==> src/rtl/axi4s_frame_decoder.sv <==
// Receive-path frame decoder: hunts START, strips escapes, drops STOP, optionally
// checks a trailing CRC-8, enforces MAX_LEN and reports per-frame status on tuser.
module axi4s_frame_decoder #(
  parameter logic [7:0]  ESCAPE_BYTE = 8'h7F,
  parameter logic [7:0]  START_BYTE  = 8'h7D,
  parameter logic [7:0]  STOP_BYTE   = 8'h7E,
  parameter int unsigned MAX_LEN     = 256,
  parameter bit          CRC_EN      = 1'b1,
  parameter logic [7:0]  CRC_POLY    = 8'h07
) (
  input  logic        aclk,
  input  logic        areset,
  input  logic        target_tvalid,
  output logic        target_tready,
  input  logic [7:0]  target_tdata,
  output logic        initiator_tvalid,
  input  logic        initiator_tready,
  output logic [7:0]  initiator_tdata,
  output logic        initiator_tlast,
  output logic [1:0]  initiator_tuser,
  output logic [15:0] frames_ok,
  output logic [15:0] frames_err
);

  localparam logic [1:0] S_HUNT = 2'd0;
  localparam logic [1:0] S_DATA = 2'd1;
  localparam logic [1:0] S_ESC  = 2'd2;

  // The CRC byte must stay held back so it never reaches the output.
  localparam logic [1:0] DEPTH = CRC_EN ? 2'd2 : 2'd1;

  function automatic logic [7:0] crc8_next(input logic [7:0] crc, input logic [7:0] b);
    logic [7:0] c;
    c = crc ^ b;
    for (int unsigned i = 0; i < 8; i++)
      c = c[7] ? ((c << 1) ^ CRC_POLY) : (c << 1);
    return c;
  endfunction

  logic [1:0]  state_q, state_d;
  logic [7:0]  hold0_q, hold0_d, hold1_q, hold1_d;
  logic [1:0]  cnt_q, cnt_d;
  logic [7:0]  crc_q, crc_d;
  logic [16:0] len_q, len_d;
  logic        emitted_q, emitted_d;

  logic        accept, push, close, abort, fresh;
  logic        beat, beat_last;
  logic [7:0]  beat_data;
  logic [1:0]  beat_user;
  logic        inc_ok, inc_err;

  assign target_tready = !initiator_tvalid || initiator_tready;
  assign accept        = target_tvalid && target_tready;

  always_comb begin
    state_d   = state_q;
    hold0_d   = hold0_q;
    hold1_d   = hold1_q;
    cnt_d     = cnt_q;
    crc_d     = crc_q;
    len_d     = len_q;
    emitted_d = emitted_q;
    push      = 1'b0;
    close     = 1'b0;
    abort     = 1'b0;
    fresh     = 1'b0;
    beat      = 1'b0;
    beat_last = 1'b0;
    beat_data = hold0_q;
    beat_user = 2'b00;
    inc_ok    = 1'b0;
    inc_err   = 1'b0;

    if (accept) begin
      case (state_q)
        S_HUNT: if (target_tdata == START_BYTE) begin
          state_d = S_DATA;
          fresh   = 1'b1;
        end
        S_DATA: begin
          if (target_tdata == ESCAPE_BYTE) begin
            state_d = S_ESC;
          end else if (target_tdata == START_BYTE) begin
            abort = 1'b1;
            fresh = 1'b1;
          end else if (target_tdata == STOP_BYTE) begin
            close   = 1'b1;
            state_d = S_HUNT;
          end else begin
            push = 1'b1;
          end
        end
        S_ESC: begin
          push    = 1'b1;
          state_d = S_DATA;
        end
        default: state_d = S_HUNT;
      endcase
    end

    // Overflow is detected before the byte is stored, so the abort beat
    // carries the oldest byte already held, not the overflowing one.
    if (push) begin
      if (len_q + 17'd1 > 17'(MAX_LEN)) begin
        abort   = 1'b1;
        state_d = S_HUNT;
      end else begin
        crc_d = crc8_next(crc_q, target_tdata);
        len_d = len_q + 17'd1;
        if (cnt_q == DEPTH) begin
          beat      = 1'b1;
          emitted_d = 1'b1;
          if (DEPTH == 2'd2) begin
            hold0_d = hold1_q;
            hold1_d = target_tdata;
          end else begin
            hold0_d = target_tdata;
          end
        end else begin
          if (cnt_q == 2'd0) hold0_d = target_tdata;
          else               hold1_d = target_tdata;
          cnt_d = cnt_q + 2'd1;
        end
      end
    end

    if (abort) begin
      inc_err = 1'b1;
      if (emitted_q) begin
        beat      = 1'b1;
        beat_last = 1'b1;
        beat_user = 2'b10;
      end
    end

    if (close) begin
      if (CRC_EN) begin
        if (len_q >= 17'd2) begin
          beat      = 1'b1;
          beat_last = 1'b1;
          beat_user = {1'b0, crc_q != 8'h00};
          inc_ok    = (crc_q == 8'h00);
          inc_err   = (crc_q != 8'h00);
        end else begin
          inc_err = 1'b1;
        end
      end else if (len_q >= 17'd1) begin
        beat      = 1'b1;
        beat_last = 1'b1;
        inc_ok    = 1'b1;
      end
    end

    if (fresh || close || abort) begin
      cnt_d     = 2'd0;
      crc_d     = 8'h00;
      len_d     = '0;
      emitted_d = 1'b0;
    end
  end

  always_ff @(posedge aclk or posedge areset) begin
    if (areset) begin
      state_q   <= S_HUNT;
      hold0_q   <= '0;
      hold1_q   <= '0;
      cnt_q     <= '0;
      crc_q     <= '0;
      len_q     <= '0;
      emitted_q <= 1'b0;
    end else begin
      state_q   <= state_d;
      hold0_q   <= hold0_d;
      hold1_q   <= hold1_d;
      cnt_q     <= cnt_d;
      crc_q     <= crc_d;
      len_q     <= len_d;
      emitted_q <= emitted_d;
    end
  end

  always_ff @(posedge aclk or posedge areset) begin
    if (areset) begin
      initiator_tvalid <= 1'b0;
      initiator_tdata  <= '0;
      initiator_tlast  <= 1'b0;
      initiator_tuser  <= '0;
    end else if (beat) begin
      initiator_tvalid <= 1'b1;
      initiator_tdata  <= beat_data;
      initiator_tlast  <= beat_last;
      initiator_tuser  <= beat_user;
    end else if (initiator_tready) begin
      initiator_tvalid <= 1'b0;
    end
  end

  always_ff @(posedge aclk or posedge areset) begin
    if (areset) begin
      frames_ok  <= '0;
      frames_err <= '0;
    end else begin
      if (inc_ok && frames_ok != '1)   frames_ok  <= frames_ok + 16'd1;
      if (inc_err && frames_err != '1) frames_err <= frames_err + 16'd1;
    end
  end

endmodule

==> config.mk <==
export PLATFORM = asap7
export DESIGN_NAME = axi4s_frame_decoder
export DESIGN_NICKNAME = d
export VERILOG_FILES = /design/src/rtl/axi4s_frame_decoder.sv
export SDC_FILE = /design/constraint.sdc
export NUM_CORES = 1
export LEC_CHECK = 0
export ABC_AREA = 1
export BUFFER_PORTS_ARGS = -buffer_cell BUFx2_ASAP7_75t_R
export CAP_MARGIN = 20
export CORE_ASPECT_RATIO = 0.5
export CORE_MARGIN = 1
export CORE_UTILIZATION = 35
export CORNER = TC
export CTS_CLUSTER_SIZE = 14
export DETAILED_ROUTE_END_ITERATION = 12
export GPL_ROUTABILITY_DRIVEN = 0
export SYNTH_ARGS = -nofsm -noshare
export SYNTH_HDL_FRONTEND = slang
export SYNTH_SLANG_ARGS = --single-unit
==> constraint.sdc <==
# times in ps, capacitances in fF
create_clock -name aclk -period 520 [get_ports aclk]
set_input_delay 52 -clock aclk [delete_from_list [all_inputs] [get_ports aclk]]
set_output_delay 52 -clock aclk [all_outputs]
set_load 1 [all_outputs]
==> results of run 1 <==
## cell usage after synthesis (all sizes together), types with 3 or more instances
master,n
INV,107
NAND2,91
DFFASRHQN,90
NOR2,73
OAI21,44
XOR2,43
AOI21,29
AO21,24
NAND3,21
AND3,17
AND2,16
BUF,16
AND4,10
OAI22,10
OR3,10
NOR3,6
XNOR2,5
OA21,3
## routing by layer
metal | global-route usage, % | vias to the layer above
M4 | 1.75 | 59
M5 | 1.68 | 0
M2 | 15.0 | 3056
M3 | 11.7 | 202
M1 | - | 2140
M6 | 0 | 0
M7 | 0 | -
## logic make-up after synthesis
kind of cell              count (synthesis)
other                                     1
buffers and inverters                   123
xor gates and xnor gates                 48
AOI/OAI and AO/OA                       112
and+or+nand+nor                         246
DFF                                      90
## cells in the final DEF (no fill, tap or decap), types with 21 or more instances in the layout
| master | instances |
|---|---|
| AO21x1 | 24 |
| AOI21x1 | 29 |
| BUFx2 | 59 |
| DFFASRHQNx1 | 90 |
| INVx1 | 102 |
| NAND2x1 | 66 |
| NAND2x2 | 25 |
| NAND3x1 | 21 |
| NOR2x1 | 69 |
| OAI21x1 | 44 |
| TIEHIx1 | 90 |
| XOR2x2 | 43 |
## report_power, final
| group | total, mW | switching (mW) | internal [mW] |
|---|---|---|---|
| sequential | 0.276 | 0.0476 | 0.228 |
| combinational | 0.313 | 0.156 | 0.157 |
| clock | 0.154 | 0.0698 | 0.0846 |
| total | 0.743 | 0.273 | 0.469 |
## flip-flops by register name (all words and copies together), names as in the netlist
register / flops
emitted_q: 1
frames_ok: 16
beat_data: 8
hold1_q: 8
initiator_tvalid: 1
cnt_q: 2
initiator_tlast: 1
len_q: 17
initiator_tuser: 2
state_q: 2
initiator_tdata: 8
crc_q: 8
frames_err: 16
## metrics by stage
| stage | instances | power [mW] | hold WS, ps | area, sq um | utilization [%] |
|---|---|---|---|---|---|
| 4_1_cts | 851 | 0.749 | 20.4 | 97.9 | 41.0 |
| 3_5_place_dp | 835 | 0.594 | 57.3 | 95.5 | 40.0 |
| 5_1_grt | 851 | 0.773 | 20.2 | 97.9 | 41.0 |
| 6_report | 851 | 0.743 | 21.4 | 97.9 | 41.0 |
| 2_1_floorplan | 709 | 0.558 | 54.8 | 89.9 | - |
| 3_3_place_gp | 835 | 0.591 | 57.0 | 95.5 | 40.0 |
## final timing paths
check,from,to,depth (start not counted)
max in group asynchronous,areset,hold1_q[1]$_DFFE_PP0P_,3
worst max-delay path,len_q[0]$_DFFE_PP0P_,frames_err[9]$_DFFE_PP0P_,12
worst max register to register,len_q[0]$_DFFE_PP0P_,frames_err[9]$_DFFE_PP0P_,12
min in group asynchronous,areset,initiator_tuser[1]$_DFFE_PP0P_,2
worst min-delay path,target_tdata[4],hold1_q[4]$_DFFE_PP0P_,3
worst min register to register,initiator_tuser[0]$_DFFE_PP0P_,initiator_tuser[0]$_DFFE_PP0P_,1
## critical path, delay by kind of cell, from the launching register on
family / cells / cell delay (ps)
DFF: 1 / 74
and+or+nand+nor: 9 / 280
AOI/OAI and AO/OA: 3 / 67
## layout make-up
class                   count  area, sq um  area share (%)
well taps                  80         2.33            2.38
tie cells                  90         3.94            4.02
repair buffers             62         4.61            4.70
inverters                 107         4.78            4.88
flip-flops and latches     90         34.1            34.8
clock buffers              15         2.32            2.37
clock inverters             1       0.0875          0.0893
multi-input cells         406         45.8            46.7
==> run summary, run 1 <==
Post-layout nets -> 778
die area -> 316 sq um
top cells by area, synth -> DFFASRHQNx1, XOR2x2, NOR2x1
FMAX -> 2.25 GHz
R2R Setup Slk -> 75 ps
Max-slew headroom -> 35.9%
TritonCTS clock tree -> built
first-pass GRT wire length -> 2.48 mm
compound-gate portion of the synthesized area -> 14.7%
# DRC -> 0
initial core utilization -> 36.0%
Placement Setup Slack -> 70.2 ps
largest family of logic cells by synthesized area -> simple AND/OR/NAND/NOR gates
Final period util -> 85.6%
Routed Antenna Nets -> 0
clock root cell -> BUFx8
Antenna Cells -> 0
fin crit period -> 445 ps
Max Slew Vio Count -> 0
post-synthesis sequential area ratio -> 39.7%
xor and xnor area share after synthesis -> 8.95%
Avg Cell Area, Syn -> 0.139 sq um
Die Height -> 13.1 um
drt wl/cell -> 1.79 um
static leakage -> 71.2 nW
DR vias -> 5457
Critical Path AT -> 482 ps
area of the core -> 239 sq um
M2 wire length -> 674 um
#FFs+latches synth -> 90
M4 WL post-DR -> 87 um
Final TNS setup -> 0 ps
WS Path Type -> reg -> reg
Worst Max-Slew Pin Slew -> 205 ps
PortBufs -> 56
Clock Sinks -> 90
Clock Latency Late Sink -> 56 ps
Core Rows -> 40
Worst Path Required -> 557 ps
top layer reached by signal wires -> M5
worst path cell trace -> NOR2x1 -> NAND2x2 -> NOR2x2 -> NAND2x1 -> NOR2x1 -> NOR2x1 -> OAI21x1 -> NOR2x1 -> AOI21x1 -> NOR3x1 -> OAI21x1 -> NAND2x2
I/O pin cnt -> 57
total gr overflow -> 0
largest net degree at the start of global routing -> 66
CP most frequent cell -> NOR2x1
status -> completed
H-tree levels -> 3
area leader, netlist -> DFFASRHQNx1
power density over the cells -> 7580 nW/um^2
Async SR Flop Fraction -> 100%
CP max FO -> 15
clk buf depth -> 2
final WL -> 1.53 mm
CP startpoint kind -> flop
register clock-pin slew on the reported worst setup and hold paths -> 18 ps
Critical-path top delay cell -> NOR3x1
final setup margin -> 74.9 ps
GRT Total Usage -> 6.14%
Final Hold Fails -> 0
fill count -> 1192
post-synth top area share -> 39.7%
vias in the first global route -> 5026
WL M3 -> 722 um
crit-path max cell delay -> 79 ps
ys flop type -> DFFASRHQNx1
adder-cell share of the synthesized area -> 0%
share of layout cells above drive strength 1 -> 23.6%
post-synth cell types -> 28
hold_buf cts -> 0
area share of and/or/nand/nor cells after synthesis -> 29.6%
HP Class -> in -> reg
post_cts resized -> 0
nature of the critical path endpoint -> flop
Synth Warn # -> 1
number of DRC violations after detailed-routing iteration 0 -> 74
Max Clock Skew -> 3.81 ps
first-pass iteration count of the detailed router -> 4
mapped cell area -> 86.0 sq um
TritonCTS Buffers -> 9
Max-Cap Viols -> 0
vias per cell -> 6.41
Setup violations, final -> 0
unrepaired setup endpoints after global routing -> false
P&R area growth vs syn -> 13.8%
Max rail drop VDD -> 2980 uV
DIE WIDTH -> 24.2 um
Syn Inst Count -> 620
DPL Wire Length -> 1.15 mm
Setup Fix Bufs, Post-CTS -> 0
Note: power is estimated with default switching activity, not from simulation.
==> run 2, diff against run 1 <==
--- a/config.mk
+++ b/config.mk
@@ -8,13 +8,13 @@
 export ABC_AREA = 1
 export BUFFER_PORTS_ARGS = -buffer_cell BUFx2_ASAP7_75t_R
 export CAP_MARGIN = 20
-export CORE_ASPECT_RATIO = 0.5
 export CORE_MARGIN = 1
 export CORE_UTILIZATION = 35
 export CORNER = TC
 export CTS_CLUSTER_SIZE = 14
 export DETAILED_ROUTE_END_ITERATION = 12
 export GPL_ROUTABILITY_DRIVEN = 0
+export SLEW_MARGIN = 20
 export SYNTH_ARGS = -nofsm -noshare
 export SYNTH_HDL_FRONTEND = slang
 export SYNTH_SLANG_ARGS = --single-unit
==> run 2 against run 1 <==
- fmax shrank 1.0%
- power decreased by 4.6%
- combinational power is essentially flat
- sequential share of layout area down 0.22 points
- worst setup slack lost 4.5 ps
- wire length shrank 4.1%
- sequential power hardly changed
- clock-buffer cell count fell by 5
- register-to-register slack got worse by 4 ps
- core utilization is 0.079 points higher
- largest cell class unchanged
==> run summary, run 2 (synthesis gave the netlist of run 1 again) <==
DP Area -> 96.7 sq um (+1.2%)
largest net degree at the start of global routing -> 66 (unchanged)
unrepaired setup endpoints after global routing -> false
CP max FO -> 15 (unchanged)
H-tree levels -> 3 (unchanged)
drt wl/cell -> 1.65 um (-7.9%)
Final TNS setup -> 0 ps (unchanged)
fin crit period -> 450 ps (+4.49 ps)
Clock Sinks -> 90 (unchanged)
fill count -> 1274 (+6.9%)
largest register by flop count -> len_q
initial core utilization -> 35.8% (-0.16 points)
Core Rows -> 57 (+43%)
WL M3 -> 690 um (-4.4%)
total gr overflow -> 0 (unchanged)
final setup margin -> 70.4 ps (-4.49 ps)
CP startpoint kind -> flop
Routed Antenna Nets -> 0 (unchanged)
vias in the first global route -> 4994 (-0.64%)
power density over the cells -> 7190 nW/um^2 (-5.2%)
nature of the critical path endpoint -> flop
commonest non-fill, non-tap cell in the layout -> INVx1
final WL -> 1.46 mm (-4.1%)
die area -> 313 sq um (-1.2%)
vias per cell -> 6.00 (-6.4%)
status -> completed
TritonCTS clock tree -> built
max FFs per register -> 17 (unchanged)
area of the core -> 240 sq um (+0.44%)
Max Slew Vio Count -> 0 (unchanged)
M4 WL post-DR -> 75 um (-14%)
PortBufs -> 56 (unchanged)
Max-Cap Viols -> 0 (unchanged)
clk buf depth -> 2 (unchanged)
Worst Path Required -> 568 ps (+11 ps)
most frequent cells in the layout -> INVx1, DFFASRHQNx1, TIEHIx1
first-pass GRT wire length -> 2.45 mm (-1.3%)
P&R area growth vs syn -> 14.6%
hold_buf cts -> 0 (unchanged)
FMAX -> 2.22 GHz (-1.0%)
Setup Fix Bufs, Post-CTS -> 0 (unchanged)
post-route cell area -> 98.6 sq um (+0.64%)
Max rail drop VDD -> 2520 uV (-16%)
TritonCTS Buffers -> 9 (unchanged)
Worst Max-Slew Pin Slew -> 197 ps (-8.18 ps)
post_cts resized -> 0 (unchanged)
M2 wire length -> 671 um (-0.45%)
Max Clock Skew -> 5.59 ps (+1.78 ps)
Die Height -> 17.7 um (+35%)
Post-layout nets -> 779 (+0.13%)
Final Hold Fails -> 0 (unchanged)
first-pass iteration count of the detailed router -> 4 (unchanged)
number of DRC violations after detailed-routing iteration 0 -> 80 (+8.1%)
Final Non-Filler Cells -> 886 (+4.1%)
Placement Setup Slack -> 70.7 ps (+0.493 ps)
Setup violations, final -> 0 (unchanged)
share of layout cells above drive strength 1 -> 23.7% (+0.099 points)
Critical Path AT -> 497 ps (+15 ps)
DIE WIDTH -> 17.7 um (-27%)
register clock-pin slew on the reported worst setup and hold paths -> 30 ps (+12 ps)
Antenna Cells -> 0 (unchanged)
Clock Latency Late Sink -> 67 ps (+11 ps)
WS Path Type -> reg -> reg
HP Class -> in -> reg
Total Power -> 0.709 mW (-4.6%)
cell count after placement -> 870 (+4.2%)
DPL Wire Length -> 1.13 mm (-1.4%)
static leakage -> 70.5 nW (-1.0%)
DR vias -> 5315 (-2.6%)
GRT Total Usage -> 5.88% (-0.26 points)
Largest regs -> len_q (17), frames_err (16), frames_ok (16)
I/O pin cnt -> 57 (unchanged)
# DRC -> 0 (unchanged)
Final period util -> 86.5% (+0.86 points)
clock root cell -> BUFx4
Max-slew headroom -> 38.4% (+2.6 points)
run 2: where the power goes:
group          switching (mW)  internal (mW)  leakage (nW)
Clock                  0.0774         0.0447          2.04
Combinational           0.155          0.157          54.4
Sequential             0.0477          0.227          14.1
run 2: metrics by stage:
step / hold slack, ps / utilization (%)
floorplan: 54.8 / -
global placement: 57.7 / 40.3
detailed placement: 58.8 / 40.3
CTS: 3.91 / 41.0
global route: 2.42 / 41.0
finish: 6.60 / 41.0
run 2: worst paths after layout:
path | slack, ps | start | cells after the start | endpoint
max reg2reg | 70 | len_q[5]$_DFFE_PP0P_ | 12 | frames_err[8]$_DFFE_PP0P_
min in group asynchronous | 29 | areset | 2 | frames_ok[4]$_DFFE_PP0P_
max in group asynchronous | 360 | areset | 3 | initiator_tlast$_DFFE_PP0P_
min reg2reg | 57 | initiator_tuser[0]$_DFFE_PP0P_ | 1 | initiator_tuser[0]$_DFFE_PP0P_
max | 70 | len_q[5]$_DFFE_PP0P_ | 12 | frames_err[8]$_DFFE_PP0P_
min | 7 | target_tdata[6] | 3 | hold1_q[6]$_DFFE_PP0P_
run 2: worst max-delay path: stages, from the launching register on:
cell and delay [ps]:
DFFASRHQNx1 81, NOR2x1 35, NAND2x2 32, NOR2x2 26, NAND2x1 31, NOR2x1 23
NOR2x1 16, OAI21x1 12, NOR2x1 17, AOI21x1 23, NOR3x1 77, OAI21x1 31
NAND2x2 18
run 2: routing by layer:
layer	part of all wire (%)	global-route usage (%)
M6	0	0
M7	0	0
M4	5.1	1.51
M2	46	15.0
M5	1.8	1.35
M3	47	11.0
run 2: final cells by class:
class / count / area [sq um] / share of cell area (%)
Clock buffer: 10 / 1.09 / 1.11
Clock inverter: 6 / 0.802 / 0.813
Inverter: 107 / 4.78 / 4.85
Multi-Input combinational cell: 406 / 45.8 / 46.4
Sequential cell: 90 / 34.1 / 34.6
Tap cell: 114 / 3.32 / 3.37
Tie cell: 90 / 3.94 / 3.99
Timing Repair Buffer: 63 / 4.75 / 4.82
==> run 3, diff against run 2 <==
==> constraint.sdc (replaced) <==
# times in ps, capacitances in fF
create_clock -name aclk -period 520 [get_ports aclk]
set_input_delay 104 -clock aclk [delete_from_list [all_inputs] [get_ports aclk]]
set_output_delay 104 -clock aclk [all_outputs]
set_load 1 [all_outputs]
==> run 3 against run 2 <==
- non-clock buffer count rose by 1
- die area did not move
- clock skew fell by 0.88 ps
- via count rose by 1.3%
- fmax rose by 1.9%
- sequential power barely moved
- hold slack improved by 49 ps
- critical path type unchanged
- highest routed layer unchanged
==> run summary, run 3 (synthesis gave the netlist of run 1 again) <==
status -> completed
Critical Path Start -> len_q[5]$_DFFE_PP0P_
fill count -> 1235 (-3.1%)
max FFs per register -> 17 (unchanged)
M2 wire length -> 680 um (+1.3%)
clk buf depth -> 2 (unchanged)
Critical Path AT -> 490 ps (-7 ps)
PortBufs -> 56 (unchanged)
Clock Latency Late Sink -> 67 ps (about the same)
Final Hold Fails -> 0 (unchanged)
Die Height -> 17.7 um (unchanged)
Antenna Cells -> 0 (unchanged)
share of layout cells above drive strength 1 -> 23.8% (+0.099 points)
Sequential Power Share -> 38.6% (about the same)
Largest regs -> len_q (17), frames_err (16), frames_ok (16)
Worst Max-Slew Pin Slew -> 197 ps (-0.248 ps)
I/O pin cnt -> 57 (unchanged)
final setup margin -> 78.8 ps (+8.42 ps)
clock root cell -> BUFx4
Final TNS setup -> 0 ps (unchanged)
largest net degree at the start of global routing -> 63 (-4.5%)
Post-layout nets -> 780 (+0.13%)
stages on the worst setup path -> 13 (+1)
P&R area growth vs syn -> 14.8%
Setup violations, final -> 0 (unchanged)
GRT Total Usage -> 5.95% (+0.066 points)
Comb pwr share -> 43.9% (about the same)
DPL Wire Length -> 1.12 mm (-0.96%)
Routed Antenna Nets -> 0 (unchanged)
TritonCTS clock tree -> built
HP Class -> reg -> reg
WP buf/inv -> 2 (+2)
RR Startpoint -> len_q[5]$_DFFE_PP0P_
CP most frequent cell -> NAND2x2
TritonCTS Buffers -> 9 (unchanged)
number of DRC violations after detailed-routing iteration 0 -> 104 (+30%)
# DRC -> 0 (unchanged)
area of the core -> 240 sq um (unchanged)
Setup Fix Bufs, Post-CTS -> 0 (unchanged)
Max-Cap Viols -> 0 (unchanged)
DR vias -> 5382 (+1.3%)
most frequent cells in the layout -> INVx1, DFFASRHQNx1, TIEHIx1
Reg2Reg Depth -> 13 (+1)
first-pass iteration count of the detailed router -> 3 (-1)
WS Path Type -> reg -> reg
static leakage -> 70.8 nW (+0.46%)
Placement Setup Slack -> 60.2 ps (-10.5 ps)
worst path cell trace -> NOR2x1 -> NAND2x2 -> NOR2x2 -> NAND2x1 -> INVx1 -> OAI22x1 -> NOR2x1 -> NAND2x1 -> AOI21x1 -> AOI21x1 -> BUFx6f -> NAND2x2 -> NAND2x2
fin crit period -> 441 ps (-8.42 ps)
die area -> 313 sq um (unchanged)
H-tree levels -> 3 (unchanged)
R2R Path End -> frames_err[1]$_DFFE_PP0P_
net switching fraction of the power -> 39.2% (-0.37 points)
vias in the first global route -> 4918 (-1.5%)
Max Slew Vio Count -> 0 (unchanged)
commonest non-fill, non-tap cell in the layout -> INVx1
drt wl/cell -> 1.66 um (+0.71%)
CP max FO -> 13 (-2)
initial core utilization -> 35.8% (unchanged)
largest register by flop count -> len_q
R2R Setup Slk -> 79 ps (+8 ps)
total gr overflow -> 0 (unchanged)
Max Clock Skew -> 4.71 ps (-0.876 ps)
nature of the critical path endpoint -> flop
DIE WIDTH -> 17.7 um (unchanged)
P_sw -> 0.279 mW (-0.52%)
Clk pwr share -> 17.5% (+0.3 points)
FMAX -> 2.27 GHz (+1.9%)
register clock-pin slew on the reported worst setup and hold paths -> 28 ps (-2 ps)
first-pass GRT wire length -> 2.46 mm (+0.49%)
CP top delay family -> simple AND/OR/NAND/NOR gates
Max-slew headroom -> 38.5% (+0.078 points)
unrepaired setup endpoints after global routing -> false
Clock Sinks -> 90 (unchanged)
Total Power -> 0.712 mW (+0.43%)
Pint -> 0.433 mW (+1.0%)
Worst Path Required -> 569 ps (about the same)
hold path depth -> 1 (-2)
M4 WL post-DR -> 76 um (+1.3%)
final WL -> 1.48 mm (+0.82%)
crit-path max cell delay -> 81 ps (about the same)
power density over the cells -> 7210 nW/um^2 (+0.26%)
Critical-path top delay cell -> DFFASRHQNx1
post_cts resized -> 0 (unchanged)
Core Rows -> 57 (unchanged)
WL M3 -> 690 um (unchanged)
Critical Path End -> frames_err[1]$_DFFE_PP0P_
Max rail drop VDD -> 2750 uV (+9.0%)
vias per cell -> 6.07 (+1.1%)
CP startpoint kind -> flop
hold_buf cts -> 0 (unchanged)
Final period util -> 84.8% (-1.6 points)
[run 3: cell types whose count changed in the layout (fill, tap and decap cells not counted)]
cell,delta
INVx3,+1
INVx6,-1
BUFx6f,+1
BUFx8,+1
INVx5,-2
INVx4,+1
[run 3: area by class of cell]
cell class              count  area [sq um]  share of cell area, %
clock buffers              11          1.27                   1.28
clock inverters             5         0.642                  0.650
inverters                 107          4.78                   4.84
multi-input cells         406          45.8                   46.4
flip-flops and latches     90          34.1                   34.6
well taps                 114          3.32                   3.37
tie cells                  90          3.94                   3.99
repair buffers             64          4.90                   4.96
[run 3: through the flow]
step	std cells	instance area (sq um)	utilization [%]	hold WS [ps]
2_1_floorplan	709	89.9	-	54.8
3_3_place_gp	871	96.8	40.3	57.5
3_5_place_dp	871	96.8	40.3	57.8
4_1_cts	887	98.7	41.1	56.1
5_1_grt	887	98.7	41.1	53.8
6_report	887	98.7	41.1	55.7
[run 3: worst min-delay path by stage]
stage	startpoint	endpoint	slack, ps
2_1_floorplan	initiator_tlast$_DFFE_PP0P_	initiator_tlast$_DFFE_PP0P_	55
3_3_place_gp	frames_ok[11]$_DFFE_PP0P_	frames_ok[11]$_DFFE_PP0P_	57
3_5_place_dp	initiator_tuser[0]$_DFFE_PP0P_	initiator_tuser[0]$_DFFE_PP0P_	58
4_1_cts	target_tdata[5]	hold1_q[5]$_DFFE_PP0P_	56
5_1_grt	target_tdata[6]	hold1_q[6]$_DFFE_PP0P_	54
6_report	initiator_tuser[0]$_DFFE_PP0P_	initiator_tuser[0]$_DFFE_PP0P_	56
[run 3: routing by layer]
| metal | up-vias | part of all wire [%] | track usage (%) |
|---|---|---|---|
| M1 | 2144 | - | - |
| M2 | 3026 | 46 | 15.4 |
| M3 | 172 | 47 | 10.8 |
| M4 | 40 | 5.1 | 1.66 |
| M5 | 0 | 2.0 | 1.31 |
| M6 | 0 | 0 | 0 |
| M7 | - | 0 | 0 |
[run 3: power groups by stage]
stage          sequential (mW)  clock (mW)  combinational [mW]
6_report                 0.275       0.125               0.312
5_1_grt                  0.280       0.135               0.329
4_1_cts                  0.276       0.127               0.315
3_5_place_dp             0.281           0               0.314
3_3_place_gp             0.281           0               0.313
2_1_floorplan            0.277           0               0.281
